[src/rtl/prbs31_check32b.sv]
// PRBS31 (x^31+x^28+1) receive checker for one GTX channel: self-synchronises, then free-runs and counts errors.
// Define PRBS31_CHK_BITCNT_EN to build the popcount and err_bit_cnt; otherwise err_bits is a 0/1 mismatch flag.
module prbs31_check32b #(
    parameter int LOCK_THRESHOLD   = 16,
    parameter int UNLOCK_THRESHOLD = 4,
    parameter int CNT_W            = 32
) (
    input  logic             clk,
    input  logic             reset,
    input  logic [31:0]      rx_data,
    input  logic             rx_valid,
    input  logic             clear_cnt,
    output logic             locked,
    output logic             err_flag,
    output logic [5:0]       err_bits,
    output logic [CNT_W-1:0] err_word_cnt,
    output logic [CNT_W-1:0] err_bit_cnt,
    output logic [CNT_W-1:0] word_cnt
);

    typedef enum logic {SEARCH = 1'b0, LOCKED = 1'b1} state_t;

    localparam int MATCH_W = $clog2(LOCK_THRESHOLD + 1);
    localparam int BAD_W   = $clog2(UNLOCK_THRESHOLD + 1);
    localparam int SUM_W   = ((CNT_W > 6) ? CNT_W : 6) + 1;
    localparam logic [SUM_W-1:0] CNT_MAX = SUM_W'({CNT_W{1'b1}});

    state_t               state_q, state_d;
    logic                 in_valid_q, in_valid_d;
    logic [31:0]          in_data_q, in_data_d;
    logic                 seeded_q, seeded_d;
    logic [MATCH_W-1:0]   match_cnt_q, match_cnt_d;
    logic [BAD_W-1:0]     bad_cnt_q, bad_cnt_d;
    logic [31:0]          exp_q, exp_d;
    logic                 err_flag_q, err_flag_d;
    logic [5:0]           err_bits_q, err_bits_d;
    logic                 word_inc_q, word_inc_d;
    logic                 err_inc_q, err_inc_d;
    logic [CNT_W-1:0]     err_word_cnt_q, err_word_cnt_d;
    logic [CNT_W-1:0]     word_cnt_q, word_cnt_d;
`ifdef PRBS31_CHK_BITCNT_EN
    logic [CNT_W-1:0]     err_bit_cnt_q, err_bit_cnt_d;
`endif

    logic [31:0] rx_rev;
    logic [31:0] diff;
    logic        mismatch;
    logic [31:0] next_w;
    logic [5:0]  bits_now;

    // The next 32 serial bits from the last 31; s[63] is the first serial bit of w, s[31] the first predicted bit.
    function automatic logic [31:0] next_word(input logic [31:0] w);
        logic [63:0] s;
        s = {w, 32'h0};
        for (int i = 31; i >= 0; i--) begin
            s[i] = s[i+31] ^ s[i+28];
        end
        return s[31:0];
    endfunction

`ifdef PRBS31_CHK_BITCNT_EN
    function automatic logic [5:0] popcount32(input logic [31:0] x);
        logic [5:0] n;
        n = '0;
        for (int i = 0; i < 32; i++) begin
            n = n + 6'(x[i]);
        end
        return n;
    endfunction
`endif

    function automatic logic [CNT_W-1:0] sat_add(input logic [CNT_W-1:0] a, input logic [5:0] b);
        logic [SUM_W-1:0] s;
        s = SUM_W'(a) + SUM_W'(b);
        if (s > CNT_MAX) begin
            sat_add = '1;
        end else begin
            sat_add = s[CNT_W-1:0];
        end
    endfunction

    always_ff @(posedge clk) begin
        if (reset) begin
            state_q        <= SEARCH;
            in_valid_q     <= 1'b0;
            in_data_q      <= '0;
            seeded_q       <= 1'b0;
            match_cnt_q    <= '0;
            bad_cnt_q      <= '0;
            exp_q          <= '0;
            err_flag_q     <= 1'b0;
            err_bits_q     <= '0;
            word_inc_q     <= 1'b0;
            err_inc_q      <= 1'b0;
            err_word_cnt_q <= '0;
            word_cnt_q     <= '0;
`ifdef PRBS31_CHK_BITCNT_EN
            err_bit_cnt_q  <= '0;
`endif
        end else begin
            state_q        <= state_d;
            in_valid_q     <= in_valid_d;
            in_data_q      <= in_data_d;
            seeded_q       <= seeded_d;
            match_cnt_q    <= match_cnt_d;
            bad_cnt_q      <= bad_cnt_d;
            exp_q          <= exp_d;
            err_flag_q     <= err_flag_d;
            err_bits_q     <= err_bits_d;
            word_inc_q     <= word_inc_d;
            err_inc_q      <= err_inc_d;
            err_word_cnt_q <= err_word_cnt_d;
            word_cnt_q     <= word_cnt_d;
`ifdef PRBS31_CHK_BITCNT_EN
            err_bit_cnt_q  <= err_bit_cnt_d;
`endif
        end
    end

    // exp_q is the received-word prediction while searching and the free-running LFSR once locked.
    always_comb begin
        state_d        = state_q;
        seeded_d       = seeded_q;
        match_cnt_d    = match_cnt_q;
        bad_cnt_d      = bad_cnt_q;
        exp_d          = exp_q;
        err_flag_d     = 1'b0;
        err_bits_d     = '0;
        word_inc_d     = 1'b0;
        err_inc_d      = 1'b0;
        err_word_cnt_d = err_word_cnt_q;
        word_cnt_d     = word_cnt_q;
`ifdef PRBS31_CHK_BITCNT_EN
        err_bit_cnt_d  = err_bit_cnt_q;
`endif

        rx_rev = '0;
        for (int i = 0; i < 32; i++) begin
            rx_rev[i] = rx_data[31-i];
        end
        in_valid_d = rx_valid;
        in_data_d  = rx_valid ? rx_rev : in_data_q;

        diff     = in_data_q ^ exp_q;
        mismatch = |diff;
`ifdef PRBS31_CHK_BITCNT_EN
        bits_now = popcount32(diff);
`else
        bits_now = {5'b0, mismatch};
`endif
        next_w = next_word((state_q == LOCKED) ? exp_q : in_data_q);

        if (in_valid_q) begin
            exp_d = next_w;
            case (state_q)
                SEARCH: begin
                    if (!seeded_q) begin
                        seeded_d = 1'b1;
                    end else begin
                        err_flag_d = mismatch;
                        err_bits_d = bits_now;
                        if (mismatch) begin
                            match_cnt_d = '0;
                        end else if (match_cnt_q == MATCH_W'(LOCK_THRESHOLD - 1)) begin
                            state_d     = LOCKED;
                            match_cnt_d = '0;
                        end else begin
                            match_cnt_d = match_cnt_q + 1'b1;
                        end
                    end
                end
                LOCKED: begin
                    err_flag_d = mismatch;
                    err_bits_d = bits_now;
                    word_inc_d = 1'b1;
                    err_inc_d  = mismatch;
                    if (!mismatch) begin
                        bad_cnt_d = '0;
                    end else if (bad_cnt_q == BAD_W'(UNLOCK_THRESHOLD - 1)) begin
                        state_d     = SEARCH;
                        bad_cnt_d   = '0;
                        seeded_d    = 1'b0;
                        match_cnt_d = '0;
                    end else begin
                        bad_cnt_d = bad_cnt_q + 1'b1;
                    end
                end
                default: state_d = SEARCH;
            endcase
        end

        // Clear overrides whatever increment is sitting in the counter stage.
        if (clear_cnt) begin
            err_word_cnt_d = '0;
            word_cnt_d     = '0;
`ifdef PRBS31_CHK_BITCNT_EN
            err_bit_cnt_d  = '0;
`endif
        end else begin
            if (word_inc_q) word_cnt_d = sat_add(word_cnt_q, 6'd1);
            if (err_inc_q) err_word_cnt_d = sat_add(err_word_cnt_q, 6'd1);
`ifdef PRBS31_CHK_BITCNT_EN
            if (err_inc_q) err_bit_cnt_d = sat_add(err_bit_cnt_q, err_bits_q);
`endif
        end
    end

    always_comb begin
        locked       = (state_q == LOCKED);
        err_flag     = err_flag_q;
        err_bits     = err_bits_q;
        err_word_cnt = err_word_cnt_q;
        word_cnt     = word_cnt_q;
`ifdef PRBS31_CHK_BITCNT_EN
        err_bit_cnt  = err_bit_cnt_q;
`else
        err_bit_cnt  = '0;
`endif
    end

endmodule

[config.mk]
export PLATFORM = ihp-sg13g2
export DESIGN_NAME = prbs31_check32b
export DESIGN_NICKNAME = d
export VERILOG_FILES = /design/src/rtl/prbs31_check32b.sv
export SDC_FILE = /design/constraint.sdc
export NUM_CORES = 1
export LEC_CHECK = 0
export ABC_AREA = 1
export BUFFER_PORTS_ARGS = -buffer_cell sg13g2_buf_4
export CAP_MARGIN = 20
export CORE_MARGIN = 17
export CORE_UTILIZATION = 40
export DETAILED_ROUTE_END_ITERATION = 12
export PLACE_DENSITY = 0.66
export SYNTH_ARGS = -nofsm -noshare
export SYNTH_HDL_FRONTEND = slang
export SYNTH_SLANG_ARGS = --single-unit
[constraint.sdc]
create_clock -name clk -period 1.65 [get_ports clk]
set_input_delay 0.165 -clock clk [delete_from_list [all_inputs] [get_ports clk]]
set_output_delay 0.165 -clock clk [all_outputs]
set_load 0.005 [all_outputs]
==> results_dict.tcl, run 1 <==
set metrics [dict create \
    status "finished with violations" \
    violations "fanout limit, setup timing" \
    first_pass_iters 4 \
    drive_gt1_frac 0.190 \
    skew_ns 0.00403 \
    cts_root_buf "buf_8" \
    vias 7096 \
    wl_per_cell_um 21.4 \
    die_h_um 221 \
    drv_fanout 1 \
    clkLatencyLatePin_ns 0.37 \
    yosysTopAreaCell "dfrbpq_1" \
    detail-route-antenna-nets 0 \
    max_stage_delay_ns 0.19 \
    fin_ws_ns -0.0926 \
    drtIter0Drc 332 \
    drv_slew 0 \
    path_cells "nand2_2, nor2_2, nand4_1, buf_1, nor3_2, nand3_1, nor3_2, nand3_1, nor2_2, nand2_2, nor2_2, nand2_2, buf_8, buf_2, a21oi_2" \
    arrival_ns 1.98 \
    ys_seq_elements 142 \
    synth_top_area_share 0.497 \
    path_depth 15 \
    hp-start "rx_data[4]" \
    grt_use_total 0.0790 \
    grt_max_degree 17 \
    r2r_setup_slack_ns -0.09 \
    rows 48 \
    endpoint_kind "flop" \
    cts.clk_slew.worst_paths_ns 0.03 \
    synthCells 929 \
    hp-class "in -> reg" \
    rsz0062_at_grt "true" \
    taps 0 \
    place.gp.congestion 0.490 \
    initial_utilization 0.413 \
    utilization 0.591 \
    metal4_length_um 829 \
    max_freq_ghz 0.574 \
    r2r_cells 15 \
    period_share 1.06 \
    fp.dieArea_mm2 0.0488 \
    r2r-end "word_cnt[25]" \
    htreeDepth 5 \
    finalNonFillerCells 1382 \
    peakVddDrop_uv 11200 \
    path_class "reg -> reg" \
    routed_via_density 5.13 \
    cp-endpoint "word_cnt[25]" \
    drc 0 \
    p_total_w 0.00958 \
    finalSetupViolCount 40 \
    nets 1405 \
    cp-start-kind "flop" \
    worstMarginPinSlew_ns 0.269 \
    grt_antenna_before_repair 0 \
    grt-ovfl-total 0 \
    area_delta_synth_final_pct 43.0 \
    pre_cts_ws_ns -0.0559 \
    syn_area_mm2 0.0140 \
    synth-seq-area-share 0.497 \
    worst-path-buf-inv 3 \
    cp.required_ns 1.89 \
    dp.cells 1245 \
    antenna-diode-count 0 \
    clock_sinks 142 \
    io_buffers 102 \
    hpwl_um 22400 \
    drt_wl_total_um 29600 \
    worstPathMaxFanout 6 \
    stdcell_area_mm2 0.0200 \
    hold_viol 0 \
    fillerInstances 1783 \
    maxCapViolCount 0 \
    ys_warn_count 1 \
    grt_pass1_vias 7181 \
    cp-startpoint "word_cnt[2]" \
    leakage_nw 1010 \
    ioPinCount 140 \
    synth_area_leaders "dfrbpq_1 (50%), a21oi_1 (8.8%), o21ai_1 (7.3%)" \
    cts_tree "built" \
    critPathTopFamily "simple AND/OR/NAND/NOR gates" \
    r2r_start "word_cnt[2]" \
    dr_wl_metal3_um 13100 \
    max_slew_margin 0.893 \
    synth_cell_types 33 \
    wl_metal2_um 15700 \
    cts_buffers 49 \
    die_w_um 221 \
    power.density_mw_per_mm2 479 \
    clockBufferDepth 3 \
    grt_first_pass_wirelength_um 45500 \
    avgSynthCellArea_um2 15.1 \
    cp_slowest_cell "dfrbpq_2" \
    core_mm2 0.0339 \
    dpl-instance-area_mm2 0.0171 \
    fin_crit_ns 1.74 \
]
==> logic make-up after synthesis <==
| kind of cell | Yosys count | synth area share |
|---|---|---|
| compound gates | 265 | 0.175 |
| simple gates | 248 | 0.155 |
| buf+inv | 189 | 0.0859 |
| flops | 142 | 0.497 |
| xor+xnor | 83 | 0.0861 |
| other cells | 2 | 0.00104 |
==> state kept, by name (all words and copies together) (netlist names) <==
name / flops
bad_cnt_q: 3
exp_q: 32
match_cnt_q: 5
word_cnt: 32
word_inc_q: 1
locked: 1
err_inc_q: 1
err_bits: 1
in_data_q: 32
in_valid_q: 1
err_word_cnt: 32
seeded_q: 1
==> what timing repair did <==
item,CTS,global route
cloned,0,0
gates resized for setup,10,70
setup buffers,16,29
endpoints found under the hold margin,30,1
hold buffers,29,1
endpoints found under the setup margin,32,54
pin swaps,2,25
==> tightest hold or removal path, cell delays in order <==
cell	delay, ns
buf_4	0.06
o21ai_1	0.10
a21oi_1	0.03
==> cells in the mapped netlist <==
master    count
tiehi         1
nand3_1      24
a21o_1        3
inv_2         1
dfrbpq_1    142
buf_4         3
nor2b_1       8
nor2_2        5
buf_2         1
nand2_2       6
nor4_1        9
a21oi_2       1
xnor2_1      60
xor2_1       23
nand2_1      83
nand4_1      15
and3_1        3
tielo         1
a21oi_1     136
nor3_2        7
or2_1         1
a221oi_1      1
nor2b_2       1
nand2b_1     14
nand3b_1      3
and4_1        1
and2_1        2
buf_1        77
a22oi_1      12
nor2_1       43
inv_1       107
nor3_1       23
o21ai_1     112
==> worst min path at each step <==
stage | cells after the start | to | slack (ns)
global placement | 1 | bad_cnt_q[2] | 0.27
CTS | 3 | in_data_q[11] | 0.0008
finish | 3 | in_data_q[27] | 0.01
floorplan | 2 | match_cnt_q[4] | 0.26
detailed placement | 1 | bad_cnt_q[2] | 0.27
global route | 4 | word_cnt[0] | 0.002
==> routing by layer <==
metal,share of wire,global-route usage
Metal2,0.53,0.193
Metal3,0.44,0.127
Metal4,0.028,0.00206
Metal5,0,0
==> power by group <==
| part | internal [W] | total, W | switching [W] |
|---|---|---|---|
| Clock | 0.00290 | 0.00417 | 0.00126 |
| Sequential | 0.00480 | 0.00486 | 0.0000617 |
| Combinational | 0.000238 | 0.000554 | 0.000316 |
| Total | 0.00794 | 0.00958 | 0.00164 |
==> metrics by stage <==
step | hold WS (ns) | TNS, ns
after CTS | 0.000832 | -0.0117
final | 0.0140 | -2.19
after global routing | 0.00233 | -7.86
after global placement | 0.266 | -0.0344
after detailed placement | 0.273 | -0.0738
after floorplan | 0.255 | -0.333
==> layout by cell type, fill, tap and decap left out, drive strengths merged <==
master / instances
o21ai: 112
inv: 122
nor3: 30
xor2: 23
a21o: 3
nor2: 48
tiehi: 142
and3: 3
nand2: 89
buf: 313
nand3: 24
or2: 1
a221oi: 1
xnor2: 60
nand3b: 3
tielo: 37
a22oi: 12
nand4: 15
nor2b: 9
a21oi: 137
dfrbpq: 142
and2: 2
dlygate4sd3: 30
nand2b: 14
and4: 1
nor4: 9
==> area by class of cell <==
| class | instances | area, µm² | area share |
|---|---|---|---|
| tie cells | 179 | 1300 | 0.0649 |
| inverters | 108 | 591 | 0.0296 |
| flip-flops and latches | 142 | 6970 | 0.349 |
| multi-input cells | 596 | 6160 | 0.308 |
| clock inverters | 14 | 76.2 | 0.00381 |
| repair buffers | 293 | 3390 | 0.170 |
| clock buffers | 50 | 1510 | 0.0755 |
Note: power is estimated with default switching activity, not from simulation.
==> run 2, diff against run 1 <==
Clock period 1.65 ns to 1.6 ns, I/O delays scaled along.
==> run 2 against run 1 <==
The run still ends with fanout limit, setup timing unresolved; sequential share of layout area is 0.22 points lower; critical path depth down 1; power increased by 3.3%; largest cell class unchanged; highest routed layer unchanged; register-to-register slack worse by 0.05 ns; design area rose by 0.64%; critical path type unchanged.
==> results_dict.tcl, run 2 (synthesized netlist as in run 1, its figures left out) <==
set metrics [dict create \
    cts_tree "built" \
    maxCapViolCount 0 \
    cp.required_ns 1.85 \
    place.gp.congestion 0.491 \
    taps 0 \
    grt-ovfl-total 0 \
    rsz0062_at_grt "true" \
    arrival_ns 2.00 \
    grt_max_degree 17 \
    cp_slowest_cell "dfrbpq_2" \
    cp-start-kind "flop" \
    drt_wl_total_um 30200 \
    fin_crit_ns 1.74 \
    drv_slew 0 \
    clock_sinks 142 \
    dp.cells 1268 \
    critPathTopFamily "simple AND/OR/NAND/NOR gates" \
    fp.dieArea_mm2 0.0488 \
    detail-route-antenna-nets 0 \
    cts_root_buf "buf_8" \
    drtIter0Drc 306 \
    routed_via_density 5.17 \
    drc 0 \
    layout_commonest_cell "buf_1" \
    antenna-diode-count 0 \
    io_buffers 102 \
    clockBufferDepth 3 \
    status "finished with violations" \
    worstPathMaxFanout 3 \
    final_cell_mix "buf_1 (168), tiehi (142), dfrbpq_1 (132)" \
    area_delta_synth_final_pct 43.9 \
    vias 7327 \
    dpl-instance-area_mm2 0.0173 \
    clkLatencyLatePin_ns 0.37 \
    grt_pass1_vias 7453 \
    hold_viol 0 \
    nets 1439 \
    power.density_mw_per_mm2 492 \
    cts.clk_slew.worst_paths_ns 0.03 \
    max_slew_margin 0.898 \
    finalNonFillerCells 1416 \
    skew_ns 0.00545 \
    worstMarginPinSlew_ns 0.257 \
    endpoint_kind "flop" \
    grt_antenna_before_repair 0 \
    violations "fanout limit, setup timing" \
    htreeDepth 5 \
    cts_buffers 49 \
    peakVddDrop_uv 9450 \
    die_h_um 221 \
    pre_cts_ws_ns -0.0717 \
    drv_fanout 1 \
    drive_gt1_frac 0.186 \
    first_pass_iters 4 \
    hpwl_um 22600 \
    grt_use_total 0.0808 \
    path_cells "nand2_2, nor2_2, nand4_1, buf_2, buf_1, buf_8, nor3_2, nand4_1, nor3_2, nand3_1, nor3_2, nand3_1, nor3_1, nor2b_1" \
    initial_utilization 0.413 \
    p_total_w 0.00990 \
    hp-class "in -> reg" \
    wl_per_cell_um 21.3 \
    max_stage_delay_ns 0.19 \
    grt_first_pass_wirelength_um 46400 \
    max_freq_ghz 0.573 \
    die_w_um 221 \
    finalSetupViolCount 35 \
    tns_ns -2.36 \
    worst-path-buf-inv 3 \
    crit_top_cell "nor3_2" \
    fin_ws_ns -0.144 \
    leakage_nw 987 \
    path_class "reg -> reg" \
    core_mm2 0.0339 \
    ioPinCount 140 \
    period_share 1.09 \
    rows 48 \
    stdcell_area_mm2 0.0201 \
]
[run 2: cell count changes in the layout (fill, tap and decap cells not counted), moves of 2 or more]
cell | previous run | this run
buf_16 | 20 | 16
a21oi_2 | 36 | 20
buf_8 | 38 | 40
buf_1 | 144 | 168
nand2_2 | 14 | 17
buf_2 | 8 | 15
nor4_1 | 6 | 4
nand2_1 | 75 | 72
buf_4 | 103 | 109
nor4_2 | 3 | 5
a21oi_1 | 101 | 117
[run 2: cell type report]
| class | count | area [µm²] |
|---|---|---|
| fill | 1842 | 13700 |
| sequential | 142 | 6970 |
| multi-input combinational | 596 | 6110 |
| timing repair buffer | 327 | 3570 |
| clock buffer | 50 | 1510 |
| tie | 179 | 1300 |
| inverter | 108 | 597 |
| clock inverter | 14 | 76.2 |
[run 2: repair_timing]
| action | in CTS | in global routing |
|---|---|---|
| gates resized for setup | 14 | 49 |
| endpoints found under the hold margin | 29 | 0 |
| setup buffers | 24 | 45 |
| setup endpoints to repair | 34 | 70 |
| pin swaps | 12 | 22 |
| hold buffers | 29 | 0 |
[run 2: power by group]
| part | switching [W] | internal [W] |
|---|---|---|
| logic | 0.000333 | 0.000255 |
| clock network | 0.00131 | 0.00299 |
| registers | 0.0000622 | 0.00495 |
| total | 0.00170 | 0.00820 |
[run 2: path summary, 6_finish.rpt]
| kind | start | depth (start not counted) | slack [ns] | end |
|---|---|---|---|---|
| max | word_cnt[2] | 14 | -0.14 | word_cnt[29] |
| max reg2reg | word_cnt[2] | 14 | -0.14 | word_cnt[29] |
| min | rx_data[10] | 3 | 0.01 | in_data_q[21] |
| min reg2reg | bad_cnt_q[2] | 1 | 0.28 | bad_cnt_q[2] |
[run 2: per-stage QoR]
| stage | hold WS [ns] | utilization |
|---|---|---|
| 6_report | 0.0133 | 0.594 |
| 5_1_grt | 0.00963 | 0.594 |
| 2_1_floorplan | 0.255 | - |
| 3_5_place_dp | 0.268 | 0.511 |
| 3_3_place_gp | 0.267 | 0.511 |
| 4_1_cts | 0.00242 | 0.580 |
[run 2: routing by layer]
layer / share of wire / GRT usage / vias up / wire, µm
Metal5: 0 / 0 / - / 0
Metal1: - / - / 3952 / -
Metal3: 0.43 / 0.129 / 131 / 12900
Metal4: 0.028 / 0.00152 / 0 / 848
Metal2: 0.55 / 0.200 / 3244 / 16500
[run 2: worst register-to-register path, stage by stage, from the launching register on]
cell	delay [ns]
dfrbpq_2	0.19
nand2_2	0.06
nor2_2	0.09
nand4_1	0.10
buf_2	0.11
buf_1	0.08
buf_8	0.08
nor3_2	0.08
nand4_1	0.17
nor3_2	0.11
nand3_1	0.16
nor3_2	0.11
nand3_1	0.13
nor3_1	0.10
nor2b_1	0.05
==> run 3, diff against run 2 <==
Settings changed: RECOVER_POWER set to 50.
==> run 3 against run 2 <==
The run still ends with fanout limit, setup timing unresolved; utilization fell by 0.070 points; design area fell by 0.12%; clock power barely moved; sequential power barely moved; worst hold slack got worse by 0.00094 ns; non-clock buffer count did not move; register-to-register slack barely moved; via count rose by 0.25%; maximum frequency barely moved; count of clock-buffer cells in the layout did not move.
==> results_dict.tcl, run 3 (synthesized netlist as in run 1, its figures left out) <==
set metrics [dict create \
    hold_viol 0 \
    max_slew_margin 0.897 \
    clkLatencyLatePin_ns 0.37 \
    worstMarginPinSlew_ns 0.258 \
    hp-class "in -> reg" \
    path_cells "nand2_2, nor2_2, nand4_1, buf_2, buf_1, buf_8, nor3_2, nand4_1, nor3_2, nand3_1, nor3_2, nand3_1, nor3_1, nor2b_1" \
    fin_ws_ns -0.145 \
    arrival_ns 2.00 \
    rows 48 \
    rsz0062_at_grt "true" \
    cp_slowest_cell "dfrbpq_2" \
    cts_tree "built" \
    path_class "reg -> reg" \
    status "finished with violations" \
    cts.clk_slew.worst_paths_ns 0.03 \
    cp-start-kind "flop" \
    crit_top_cell "nor3_2" \
    die_h_um 221 \
    initial_utilization 0.413 \
    grt_first_pass_wirelength_um 46400 \
    grt_use_total 0.0808 \
    core_mm2 0.0339 \
    seq_power_share 0.506 \
    critPathTopFamily "simple AND/OR/NAND/NOR gates" \
    cp.required_ns 1.85 \
    endpoint_kind "flop" \
    wl_per_cell_um 21.3 \
    fp.dieArea_mm2 0.0488 \
    place.gp.congestion 0.491 \
    grt_max_degree 17 \
    drc 0 \
    io_buffers 102 \
    p_clk_frac 0.435 \
    ioPinCount 140 \
    period_share 1.09 \
    cts_buffers 49 \
    finalSetupViolCount 36 \
    routed_via_density 5.19 \
    multi_input_area_mm2 0.00611 \
    r2r_setup_slack_ns -0.14 \
    fillerInstances 1846 \
    fin_crit_ns 1.74 \
    leakage_nw 981 \
    drv_fanout 1 \
    htreeDepth 5 \
    drive_gt1_frac 0.157 \
    drtIter0Drc 303 \
    peakVddDrop_uv 9460 \
    drv_slew 0 \
    final_cell_mix "buf_1 (171), tiehi (142), dfrbpq_1 (133)" \
    p_total_w 0.00991 \
    nets 1439 \
    violations "fanout limit, setup timing" \
    clock_sinks 142 \
    cts_root_buf "buf_8" \
    drt_wl_total_um 30200 \
    power.density_mw_per_mm2 493 \
    dp.cells 1268 \
    worst-path-buf-inv 3 \
    grt_pass1_vias 7453 \
    swShare 0.172 \
    area_delta_synth_final_pct 43.7 \
    max_stage_delay_ns 0.19 \
    layout_commonest_cell "buf_1" \
    die_w_um 221 \
    clockBufferDepth 3 \
    utilization 0.594 \
    taps 0 \
    first_pass_iters 4 \
    grt-ovfl-total 0 \
    max_freq_ghz 0.573 \
    detail-route-antenna-nets 0 \
    finalNonFillerCells 1416 \
    grt_antenna_before_repair 0 \
    maxCapViolCount 0 \
    switchingPower_w 0.00171 \
    antenna-diode-count 0 \
    worstPathMaxFanout 3 \
    internal_power_w 0.00820 \
    skew_ns 0.00569 \
    power_frac_comb 0.059 \
    regArea_mm2 0.00697 \
    hpwl_um 22600 \
    vias 7345 \
]
[run 3: changes by cell type in the layout (fill, tap and decap cells not counted)]
cell,before,now
buf_1,168,171
dlygate4sd2_1,0,38
dfrbpq_1,132,133
dfrbpq_2,10,9
buf_4,109,68
[run 3: power by group through the flow]
| stage | clock network [W] | logic (W) | registers [W] |
|---|---|---|---|
| after CTS | 0.00436 | 0.000572 | 0.00501 |
| after global routing | 0.00453 | 0.000660 | 0.00502 |
| final | 0.00431 | 0.000589 | 0.00501 |
| after detailed placement | 0 | 0.000522 | 0.00505 |
| after floorplan | 0 | 0.000363 | 0.00503 |
| after global placement | 0 | 0.000518 | 0.00505 |
[run 3: routing by layer]
metal   part of all wire  wire (µm)  up-vias  track usage
Metal5                 0          0        -            0
Metal4             0.026        785        0      0.00152
Metal3              0.42      12800      129        0.129
Metal2              0.55      16600     3267        0.200
Metal1                 -          -     3949            -
[run 3: final cells by class]
| type | count | share of cell area |
|---|---|---|
| Clock buffer | 50 | 0.0752 |
| Tie cell | 179 | 0.0646 |
| Inverter | 108 | 0.0297 |
| Sequential cell | 142 | 0.347 |
| Timing Repair Buffer | 327 | 0.176 |
| Multi-Input combinational cell | 596 | 0.304 |
| Clock inverter | 14 | 0.00379 |
[run 3: final timing paths]
path	from	end	depth (start not counted)
worst max register to register	word_cnt[2]	word_cnt[29]	14
worst min-delay path	rx_data[17]	in_data_q[14]	3
worst max-delay path	word_cnt[2]	word_cnt[29]	14
worst min register to register	bad_cnt_q[2]	bad_cnt_q[2]	1
[run 3: repair_timing]
item,in CTS,in global routing
pin swaps,12,22
hold endpoints to repair,29,0
hold buffers,29,0
setup buffers,24,45
endpoints found under the setup margin,34,70
resized for setup,14,49
[run 3: metrics by stage]
step | hold slack (ns) | TNS [ns] | setup slack, ns | area, µm²
6_report | 0.0123 | -2.36 | -0.145 | 20100
5_1_grt | 0.00963 | -9.37 | -0.274 | 20100
4_1_cts | 0.00242 | -1.70 | -0.0831 | 19600
3_5_place_dp | 0.268 | -1.30 | -0.0717 | 17300
3_3_place_gp | 0.267 | -0.112 | -0.0380 | 17300
2_1_floorplan | 0.255 | -1.41 | -0.0704 | 15400
[run 3: tightest hold or removal path, cell delays in order]
cell     delay, ns
buf_4         0.06
o21ai_1       0.10
a21oi_1       0.03
